### config.mk
export PLATFORM = ihp-sg13g2
export DESIGN_NAME = pr_frame_chan
export DESIGN_NICKNAME = d
export VERILOG_FILES = /design/src/rtl/pr_frame_pkg.sv /design/src/rtl/pr_frame_chan.sv
export SDC_FILE = /design/constraint.sdc
export NUM_CORES = 1
export LEC_CHECK = 0
export ABC_AREA = 1
export ABC_CLOCK_PERIOD_IN_PS = 2700
export BUFFER_PORTS_ARGS = -buffer_cell sg13g2_buf_2
export CORE_AREA = 20 20 83 86
export DETAILED_ROUTE_END_ITERATION = 10
export DIE_AREA = 0 0 103 106
export SLEW_MARGIN = 20
export SYNTH_ARGS = -nofsm -noshare
export SYNTH_HDL_FRONTEND = slang
export SYNTH_SLANG_ARGS = --single-unit
### constraint.sdc
create_clock -name clk -period 2.7 [get_ports clk]
set_input_delay 0.54 -clock clk [delete_from_list [all_inputs] [get_ports clk]]
set_output_delay 0.54 -clock clk [all_outputs]
set_load 0.01 [all_outputs]
### src/rtl/pr_frame_pkg.sv
// Shared types and constants for the framed serial parity checker.
package pr_frame_pkg;

  // Per-channel frame phase: collecting data bits, or expecting the parity bit.
  typedef enum logic {
    PR_DATA = 1'b0,
    PR_PAR  = 1'b1
  } pr_st_t;

  // Parity mode encodings as seen on the mode input.
  localparam logic PR_EVEN = 1'b0;
  localparam logic PR_ODD  = 1'b1;

endpackage

### src/rtl/pr_frame_chan.sv
// One serial channel: running parity over DATA_W data bits, parity-bit check against the
// mode latched at the first data bit, a one-cycle done/error pulse and a saturating error count.
module pr_frame_chan
  import pr_frame_pkg::*;
#(
  parameter int unsigned DATA_W = 8,
  parameter int unsigned CNT_W  = 8
) (
  input  logic             clk,
  input  logic             rst,
  input  logic             clr,
  input  logic             mode,
  input  logic             sr_in,
  input  logic             sr_vld,
  output logic             par_out,
  output logic             frm_done,
  output logic             frm_err,
  output logic [CNT_W-1:0] err_cnt
);

  // A 1-bit index still works when DATA_W is 1 (index stays 0).
  localparam int unsigned     IdxW    = (DATA_W > 1) ? $clog2(DATA_W) : 1;
  localparam logic [IdxW-1:0] LastIdx = IdxW'(DATA_W - 1);
  localparam logic [CNT_W-1:0] CntMax = {CNT_W{1'b1}};

  pr_st_t           st_q;
  logic [IdxW-1:0]  idx_q;
  logic             par_q;
  logic             mode_q;
  logic             done_q;
  logic             err_q;
  logic [CNT_W-1:0] cnt_q;
  logic             chk_err;

  // Mismatch between accumulated parity, received parity bit and the frame's mode.
  assign chk_err = par_q ^ sr_in ^ mode_q;

  // Channel FSM with registered done/error pulse and saturating counter.
  always_ff @(posedge clk or negedge rst) begin
    if (!rst) begin
      st_q   <= PR_DATA;
      idx_q  <= '0;
      par_q  <= 1'b0;
      mode_q <= PR_EVEN;
      done_q <= 1'b0;
      err_q  <= 1'b0;
      cnt_q  <= '0;
    end else begin
      done_q <= 1'b0;
      err_q  <= 1'b0;
      if (clr) begin
        // Partial frame is dropped; the bit offered this cycle is discarded.
        st_q   <= PR_DATA;
        idx_q  <= '0;
        par_q  <= 1'b0;
        mode_q <= PR_EVEN;
        cnt_q  <= '0;
      end else if (sr_vld) begin
        unique case (st_q)
          PR_DATA: begin
            par_q <= par_q ^ sr_in;
            if (idx_q == '0) begin
              mode_q <= mode;
            end
            if (idx_q == LastIdx) begin
              idx_q <= '0;
              st_q  <= PR_PAR;
            end else begin
              idx_q <= idx_q + 1'b1;
            end
          end
          PR_PAR: begin
            done_q <= 1'b1;
            err_q  <= chk_err;
            if (chk_err && (cnt_q != CntMax)) begin
              cnt_q <= cnt_q + 1'b1;
            end
            par_q <= 1'b0;
            idx_q <= '0;
            st_q  <= PR_DATA;
          end
          default: st_q <= PR_DATA;
        endcase
      end
    end
  end

  assign par_out  = par_q;
  assign frm_done = done_q;
  assign frm_err  = err_q;
  assign err_cnt  = cnt_q;

endmodule

==> out/metrics.csv, run 1 <==
metric,value,unit
outcome,"complete, no violations",
core_area,3770,um^2
synth_top_area_share,53.9,%
placementRows,16,
critPathArrivalTime,1.40,ns
ys.flop_type,dfrbpq_1,
grt_usage,3.68,%
final_net_count,128,
leakagePower,134,nW
cts_hold_buf,0,
wl_metal2,1380,um
p_int,394,uW
drive_above_1_share,20.0,%
synth_common_cells,"nand2_1 (17), dfrbpq_1 (16), inv_1 (14)",
slew_headroom,87.9,%
final_cells,120,
ant_nets,0,
drv_fanout,0,
syn_to_final_growth,14.0,%
numPortBuffers,16,
initial_utilization,38.6,%
syn_inst,97,
antenna_found_initial,0,
required,2.78,ns
grt-ovfl-total,0,
wirelength,2520,um
initialDrtViolationCount,71,
critPathKind,flip-flop to flip-flop,
vias_per_cell,5.56,
synthesis.area,1460,um^2
post_cts.repair.setup_buffers,0,
hold_depth,1,
yosysMostFrequentCell,nand2_1,
wl_metal4,36,um
die-area,10900,um^2
clockRootBuffer,buf_2,
drt_pre_antenna_iters,4,
grt_pass1_vias,730,
fin_crit,1.33,ns
antenna_cells,0,
hold_path_end,idx_q[0],
synth_area_leaders,"dfrbpq_1 (54%), nand2_1 (8.5%), nand3_1 (6.9%), inv_1 (5.2%), nor2_1 (4.5%)",
postSynthAreaPerCell,15.0,um^2
synth.largest_area_cell,dfrbpq_1,
clockBufferDepth,2,
pwr-share-clk,18.6,%
clkTransAtPathRegs,0.06,ns
grt_max_degree,9,
slew_viol_final,0,
fp.dieH,106,um
place_inst,115,
power,476,uW
num_tap_cells,0,
rr_startpoint,err_cnt[0],
comb_power_share,7.7,%
cts_tree,done,
swShare,17.2,%
clock_sink_count,16,
fillCellCount,251,
rsz0062_at_grt,false,
num_vias,667,
crit_path_start_kind,flip-flop,
cts_resized,0,
fp.dieW,103,um
post_drt_wl_per_cell,21.0,um
max_freq,755,MHz
synth-seq-cells,16,
synth_cell_types,20,
metal3_length,1110,um
power.switching,81.8,uW
reg2regPathDepth,7,
tns,0,ns
synth_warnings,1,
holdCritStartpoint,idx_q[0],
p_per_area,287,nW/um^2
finalCritPeriodShare,49.1,%
synth.net_count,103,
skew,0.0105,ns
finalHoldViolations,0,
yosysSeqAreaShare,53.9,%
hp-class,flip-flop to flip-flop,
insertion_delay,0.19,ns
cap_violations,0,
pin_count,17,
ir_worst_vdd,0.00180,V
end_kind,flip-flop,
r2r-end,err_cnt[5],
grt_pass1_wl,4230,um
gp_congestion,0.489,
path_max_fanout,7,
remaining_drc_errors,0,
r2r_slack,1.37,ns
worst_pin_slew,0.303,ns
seqPwrFrac,73.7,%
h-tree-depth,2,
numCtsBuffers,5,
final-setup-viol-count,0,
dp_hpwl,2020,um
## per-layer routing
layer / global-route usage, % / part of all wire [%] / vias up
Metal5: 0 / 0 / -
Metal1: - / - / 375
Metal2: 9.33 / 55 / 284
Metal3: 5.89 / 44 / 8
Metal4: 0 / 1.4 / 0
## state kept, by name (all words and copies together), names as in the netlist
signal,count
err_cnt,8
idx_q,3
frm_done,1
frm_err,1
mode_q,1
par_out,1
st_q,1
## logic make-up after synthesis
group	synth area share [%]
buffers and inverters	5.86
AO/OA/AOI/OAI	5.73
AND/OR/NAND/NOR	32.5
flip-flops	53.9
XOR/XNOR	2.00
## worst max-delay path: stages (launching register included)
cell and delay [ns]:
dfrbpq_1 0.23, nand3_1 0.19, nor3_2 0.17, nand4_1 0.31
nand2_2 0.15, nand2_2 0.08, nand2_1 0.04, nand2_1 0.05
## area by class of cell
| cell class | count | area, um^2 | area share, % |
|---|---|---|---|
| flip-flops and latches | 16 | 784 | 47.3 |
| multi-input cells | 66 | 586 | 35.3 |
| repair buffers | 19 | 167 | 10.1 |
| inverters | 14 | 76.2 | 4.60 |
| clock buffers | 5 | 45.4 | 2.74 |
## through the flow
| step | hold slack [ns] | instance area [um^2] | utilization, % | setup WS, ns |
|---|---|---|---|---|
| 4_1_cts | 0.316 | 1660 | 43.9 | 1.37 |
| 3_5_place_dp | 0.301 | 1610 | 42.7 | 1.31 |
| 5_1_grt | 0.337 | 1660 | 43.9 | 1.17 |
| 2_1_floorplan | 0.274 | 1460 | - | 1.48 |
| 3_3_place_gp | 0.296 | 1610 | 42.7 | 1.33 |
| 6_report | 0.310 | 1660 | 43.9 | 1.37 |
## how the worst max path moves through the flow
stage | slack (ns) | to | from | cells past startpoint
floorplan | 1.48 | err_cnt[4] | sr_in | 7
detailed placement | 1.31 | err_cnt[5] | sr_in | 8
global placement | 1.33 | err_cnt[5] | sr_in | 8
finish | 1.37 | err_cnt[5] | err_cnt[0] | 7
CTS | 1.37 | err_cnt[5] | err_cnt[1] | 7
global route | 1.17 | err_cnt[5] | err_cnt[1] | 7
## cells in the final DEF, fill, tap and decap left out
cell type and n:
o21ai_1 5, dfrbpq_1 16, nor2_1 9, nor3_2 1
nor2b_1 1, nand4_1 3, a22oi_1 1, inv_1 14
buf_2 21, a21oi_1 3, xnor2_1 1, and2_1 1
nand3_1 11, nand3b_1 1, nor4_1 1, nand2_2 2
nand2_1 17, nor3_1 4, nand2b_1 4, xor2_1 1
buf_1 3
## power by group through the flow
stage	sequential [mW]	clock, mW	combinational, mW
3_3_place_gp	0.356	0	0.0359
3_5_place_dp	0.356	0	0.0373
6_report	0.351	0.0885	0.0368
4_1_cts	0.351	0.0920	0.0375
5_1_grt	0.352	0.101	0.0441
2_1_floorplan	0.354	0	0.0246
(Power assumes the default switching activity.)
==> run 2, diff against run 1 <==
--- a/config.mk
+++ b/config.mk
@@ -6,7 +6,7 @@
 export NUM_CORES = 1
 export LEC_CHECK = 0
 export ABC_AREA = 1
-export ABC_CLOCK_PERIOD_IN_PS = 2700
+export ABC_CLOCK_PERIOD_IN_PS = 1300
 export BUFFER_PORTS_ARGS = -buffer_cell sg13g2_buf_2
 export CORE_AREA = 20 20 83 86
 export DETAILED_ROUTE_END_ITERATION = 10
==> constraint.sdc (replaced) <==
create_clock -name clk -period 1.3 [get_ports clk]
set_input_delay 0.26 -clock clk [delete_from_list [all_inputs] [get_ports clk]]
set_output_delay 0.26 -clock clk [all_outputs]
set_load 0.01 [all_outputs]
==> run 2 against run 1 <==
Net effect: sequential share of layout area fell by 0.41 points; critical path depth did not move; worst hold slack got worse by 0.066 ns; wire length rose by 1.7%; clock power rose by 99%; largest power group unchanged.
==> out/metrics.csv, run 2 (synthesis gave the netlist of run 1 again) <==
metric,value,unit,change
slew_headroom,90.4,%,was 87.9%
clock_sink_count,16,,unchanged
clockRootBuffer,buf_2,,unchanged
holdCritStartpoint,mode,,was idx_q[0]
leakagePower,136,nW,was 134 nW
syn_to_final_growth,15.0,%,was 14.0%
final_net_count,130,,was 128
cts_tree,done,,unchanged
cts_resized,0,,unchanged
rr_startpoint,err_cnt[1],,was err_cnt[0]
skew,0.00462,ns,was 0.0105 ns
place_inst,117,,was 115
fin_crit,1.10,ns,was 1.33 ns
multi_input_area,586,um^2,unchanged
initialDrtViolationCount,44,,was 71
max_freq,909,MHz,was 755 MHz
r2r-end,err_cnt[4],,was err_cnt[5]
num_vias,715,,was 667
clkTransAtPathRegs,0.05,ns,was 0.06 ns
tns,0,ns,unchanged
fp.dieW,103,um,unchanged
final_cell_mix,"buf_2 (21), nand2_1 (17), dfrbpq_1 (16), inv_1 (14), nand3_1 (11)",,unchanged
finish.utilization,44.3,%,was 43.9%
p_per_area,586,nW/um^2,was 287 nW/um^2
wl_metal2,1350,um,was 1380 um
crit_path_start_kind,flip-flop,,unchanged
drv_fanout,0,,unchanged
dp_hpwl,2100,um,was 2020 um
core_area,3770,um^2,unchanged
required,1.37,ns,was 2.78 ns
numCtsBuffers,5,,unchanged
hold_path_end,mode_q,,was idx_q[0]
numPortBuffers,16,,unchanged
num_tap_cells,0,,unchanged
cap_violations,0,,unchanged
pin_count,17,,unchanged
final-setup-viol-count,0,,unchanged
grt-ovfl-total,0,,unchanged
path_max_fanout,7,,unchanged
slew_viol_final,0,,unchanged
grt_pass1_vias,710,,was 730
wirelength,2570,um,was 2520 um
critPathKind,flip-flop to flip-flop,,unchanged
placementRows,16,,unchanged
h-tree-depth,2,,unchanged
initial_utilization,38.6,%,unchanged
insertion_delay,0.18,ns,was 0.19 ns
remaining_drc_errors,0,,unchanged
fillCellCount,239,,was 251
grt_max_degree,9,,unchanged
ir_worst_vdd,0.00361,V,was 0.00180 V
post_cts.repair.setup_buffers,0,,unchanged
drt_pre_antenna_iters,4,,unchanged
die-area,10900,um^2,unchanged
gp_congestion,0.486,,was 0.489
critPathArrivalTime,1.17,ns,was 1.40 ns
metal3_length,1140,um,was 1110 um
vias_per_cell,5.86,,was 5.56
hold_depth,3,,was 1
drive_above_1_share,19.7,%,was 20.0%
finalCritPeriodShare,84.7,%,was 49.1%
finalHoldViolations,0,,unchanged
antenna_found_initial,0,,unchanged
r2r_slack,0.20,ns,was 1.37 ns
final_cells,122,,was 120
hp-class,primary input to flip-flop,,was flip-flop to flip-flop
ant_nets,0,,unchanged
largest_reg_flops,8,,unchanged
end_kind,flip-flop,,unchanged
final_common_cell,buf_2,,unchanged
worst_pin_slew,0.242,ns,was 0.303 ns
antenna_cells,0,,unchanged
cts_hold_buf,0,,unchanged
rsz0062_at_grt,false,,unchanged
wl_metal4,80,um,was 36 um
post_drt_wl_per_cell,21.0,um,about the same
grt_usage,3.71,%,was 3.68%
clockBufferDepth,2,,unchanged
outcome,"complete, no violations",,unchanged
fp.dieH,106,um,unchanged
grt_pass1_wl,4300,um,was 4230 um
register_area,784,um^2,unchanged
reg2regPathDepth,7,,unchanged
==> run 2: changes by cell type in the layout (fill, tap and decap cells not counted) <==
cell   delta
buf_1     +2
==> run 2: per-layer routing <==
metal | vias up | share of wire, % | track usage [%]
Metal2 | 322 | 53 | 9.56
Metal4 | 0 | 3.1 | 0
Metal3 | 11 | 44 | 5.83
Metal1 | 382 | - | -
Metal5 | - | 0 | 0
==> run 2: worst max path at each step <==
stage | start | endpoint | slack [ns]
global route | err_cnt[1] | err_cnt[5] | 0.07
global placement | sr_in | err_cnt[5] | 0.22
CTS | err_cnt[1] | err_cnt[4] | 0.18
finish | err_cnt[1] | err_cnt[4] | 0.20
floorplan | err_cnt[1] | err_cnt[4] | 0.20
detailed placement | err_cnt[1] | err_cnt[4] | 0.20
==> run 2: area by class of cell <==
| cell class | instances | area share [%] |
|---|---|---|
| multi-input cells | 66 | 35.0 |
| inverters | 14 | 4.56 |
| repair buffers | 21 | 10.8 |
| flip-flops and latches | 16 | 46.9 |
| clock buffers | 5 | 2.71 |
==> run 2: report_power, final <==
| group | internal [mW] | switching, mW | total [mW] |
|---|---|---|---|
| clock network | 0.0758 | 0.100 | 0.176 |
| registers | 0.712 | 0.0170 | 0.729 |
| logic | 0.0315 | 0.0442 | 0.0757 |
| total | 0.819 | 0.162 | 0.981 |
==> run 2: stage by stage <==
| step | area (um^2) | total power [mW] | hold WS [ns] | worst slack, ns |
|---|---|---|---|---|
| 2_1_floorplan | 1460 | 0.786 | 0.274 | 0.203 |
| 6_report | 1670 | 0.981 | 0.244 | 0.200 |
| 3_5_place_dp | 1630 | 0.815 | 0.297 | 0.197 |
| 4_1_cts | 1670 | 0.989 | 0.235 | 0.183 |
| 5_1_grt | 1670 | 1.02 | 0.227 | 0.0657 |
| 3_3_place_gp | 1630 | 0.813 | 0.293 | 0.220 |
==> run 2: critical path, cell delays in order, from the launching register on <==
cell      delay, ns
dfrbpq_1       0.23
nand3_1        0.15
nor3_2         0.15
nand4_1        0.18
nand2_2        0.11
nand2_2        0.07
nand2_1        0.04
nand2_1        0.05
==> run 3, diff against run 2 <==
--- a/config.mk
+++ b/config.mk
@@ -6,7 +6,7 @@
 export NUM_CORES = 1
 export LEC_CHECK = 0
 export ABC_AREA = 1
-export ABC_CLOCK_PERIOD_IN_PS = 1300
+export ABC_CLOCK_PERIOD_IN_PS = 1100
 export BUFFER_PORTS_ARGS = -buffer_cell sg13g2_buf_2
 export CORE_AREA = 20 20 83 86
 export DETAILED_ROUTE_END_ITERATION = 10
==> constraint.sdc (replaced) <==
create_clock -name clk -period 1.1 [get_ports clk]
set_input_delay 0.22 -clock clk [delete_from_list [all_inputs] [get_ports clk]]
set_output_delay 0.22 -clock clk [all_outputs]
set_load 0.01 [all_outputs]
==> run 3 against run 2 <==
Net effect: worst hold slack worse by 0.046 ns; clock skew fell by 0.00089 ns; design area grew 3.1%; via count down 2.4%; power increased by 19%.
==> out/metrics.csv, run 3 (synthesis gave the netlist of run 1 again) <==
metric,value,unit,change
r2r_slack,0.05,ns,was 0.20 ns
grt_usage,3.60,%,was 3.71%
critPathLaunch,err_cnt[2],,was err_cnt[1]
clock_sink_count,16,,unchanged
fillCellCount,229,,was 239
crit_path_start_kind,flip-flop,,unchanged
worst_pin_slew,0.274,ns,was 0.242 ns
antenna_cells,0,,unchanged
crit_slowest_cell,dfrbpq_2,,was dfrbpq_1
final-setup-viol-count,0,,unchanged
num_vias,698,,was 715
insertion_delay,0.18,ns,about the same
max_freq,954,MHz,was 909 MHz
critPathKind,flip-flop to flip-flop,,unchanged
initialDrtViolationCount,24,,was 44
h-tree-depth,2,,unchanged
vias_per_cell,5.45,,was 5.86
r2r-end,err_cnt[5],,was err_cnt[4]
final_common_cell,buf_2,,unchanged
final_cell_mix,"buf_2 (22), nand2_1 (17), inv_1 (14), dfrbpq_1 (14), nand3_1 (11)",,"was buf_2 (21), nand2_1 (17), dfrbpq_1 (16), inv_1 (14), nand3_1 (11)"
required,1.17,ns,was 1.37 ns
num_tap_cells,0,,unchanged
final_net_count,136,,was 130
clockBufferDepth,2,,unchanged
initial_utilization,38.6,%,unchanged
slew_viol_final,0,,unchanged
outcome,"complete, no violations",,unchanged
largest_reg_flops,8,,unchanged
drv_fanout,0,,unchanged
grt-ovfl-total,0,,unchanged
gp_congestion,0.488,,was 0.486
fp.dieW,103,um,unchanged
grt_pass1_vias,695,,was 710
drt_pre_antenna_iters,4,,unchanged
antenna_found_initial,0,,unchanged
fp.dieH,106,um,unchanged
numPortBuffers,16,,unchanged
core_area,3770,um^2,unchanged
cpPeakStageDelay,0.20,ns,was 0.23 ns
placementRows,16,,unchanged
grt_pass1_wl,4080,um,was 4300 um
remaining_drc_errors,0,,unchanged
clkTransAtPathRegs,0.05,ns,about the same
cts_tree,done,,unchanged
cts_hold_buf,0,,unchanged
p_per_area,675,nW/um^2,was 586 nW/um^2
wl_metal2,1440,um,was 1350 um
fin_crit,1.05,ns,was 1.10 ns
slew_headroom,89.1,%,was 90.4%
reg2regPathDepth,7,,unchanged
skew,0.00373,ns,was 0.00462 ns
power,1.16,mW,was 981 uW
syn_to_final_growth,18.6,%,was 15.0%
dp_hpwl,2050,um,was 2100 um
ant_nets,0,,unchanged
hp-class,primary input to flip-flop,,unchanged
finalHoldViolations,0,,unchanged
metal3_length,1090,um,was 1140 um
ir_worst_vdd,0.00496,V,was 0.00361 V
grt_max_degree,9,,unchanged
crit_chain,nand3_1 -> nor3_2 -> nand4_1 -> nand2_2 -> nand2_2 -> nand2_1 -> nand2_1,,unchanged
path_max_fanout,7,,unchanged
clockRootBuffer,buf_2,,unchanged
leakagePower,135,nW,was 136 nW
whs,0.198,ns,was 0.244 ns
wirelength,2590,um,was 2570 um
rr_startpoint,err_cnt[2],,was err_cnt[1]
rsz0062_at_grt,true,,was false
cap_violations,0,,unchanged
pin_count,17,,unchanged
finalCritPeriodShare,95.3,%,was 84.7%
worst_setup_path_endpoint,err_cnt[5],,was err_cnt[4]
die-area,10900,um^2,unchanged
drive_above_1_share,21.9,%,was 19.7%
numCtsBuffers,5,,unchanged
critPathArrivalTime,1.12,ns,was 1.17 ns
wl_metal4,63,um,was 80 um
post_drt_wl_per_cell,20.2,um,was 21.0 um
end_kind,flip-flop,,unchanged
run 3: cell types whose count changed in the layout (fill, tap and decap cells not counted):
| cell | before | now |
|---|---|---|
| dfrbpq_1 | 16 | 14 |
| buf_1 | 5 | 10 |
| nor2_1 | 9 | 8 |
| dfrbpq_2 | 0 | 2 |
| nor2_2 | 0 | 1 |
| buf_2 | 21 | 22 |
run 3: final cells by class:
type,count,area [um^2],share of cell area [%]
sequential,16,787,45.6
inverter,14,76.2,4.42
multi-input combinational,66,590,34.2
clock buffer,5,45.4,2.63
timing repair buffer,27,227,13.1
run 3: worst min path at each step:
stage	cells after the start	from	to	slack, ns
after global placement	1	idx_q[0]	idx_q[0]	0.30
final	3	mode	mode_q	0.20
after CTS	1	rst	idx_q[0]	0.20
after detailed placement	1	idx_q[0]	idx_q[0]	0.30
after global routing	3	mode	mode_q	0.18
after floorplan	1	idx_q[0]	idx_q[0]	0.27
run 3: power by group:
group          total (mW)  switching (mW)  internal, mW
combinational      0.0895          0.0523        0.0372
sequential          0.863          0.0215         0.842
clock               0.212           0.122        0.0897
run 3: worst max-delay path, delay by kind of cell, from the launching register on:
family | cells | cell delay [ns]
flip-flops | 1 | 0.20
AND/OR/NAND/NOR | 7 | 0.75
run 3: per-stage QoR:
stage	cells	setup WS, ns	cell area (um^2)	util (%)	setup TNS [ns]
CTS	124	0.0331	1690	44.7	0
finish	128	0.0517	1730	45.7	0
detailed placement	119	0.0344	1640	43.5	0
floorplan	97	0.00266	1460	-	0
global route	128	-0.0374	1730	45.7	-0.186
global placement	119	0.0598	1640	43.5	0
run 3: metal layers:
| layer | track usage (%) | up-vias | part of all wire [%] |
|---|---|---|---|
| Metal1 | - | 393 | - |
| Metal2 | 9.47 | 293 | 55 |
| Metal3 | 5.53 | 12 | 42 |
| Metal4 | 0 | 0 | 2.4 |
| Metal5 | 0 | - | 0 |
run 3: what timing repair did:
item                       CTS  global route
setup buffers                0             4
setup endpoints to repair    0             8
gates resized for setup      0             4
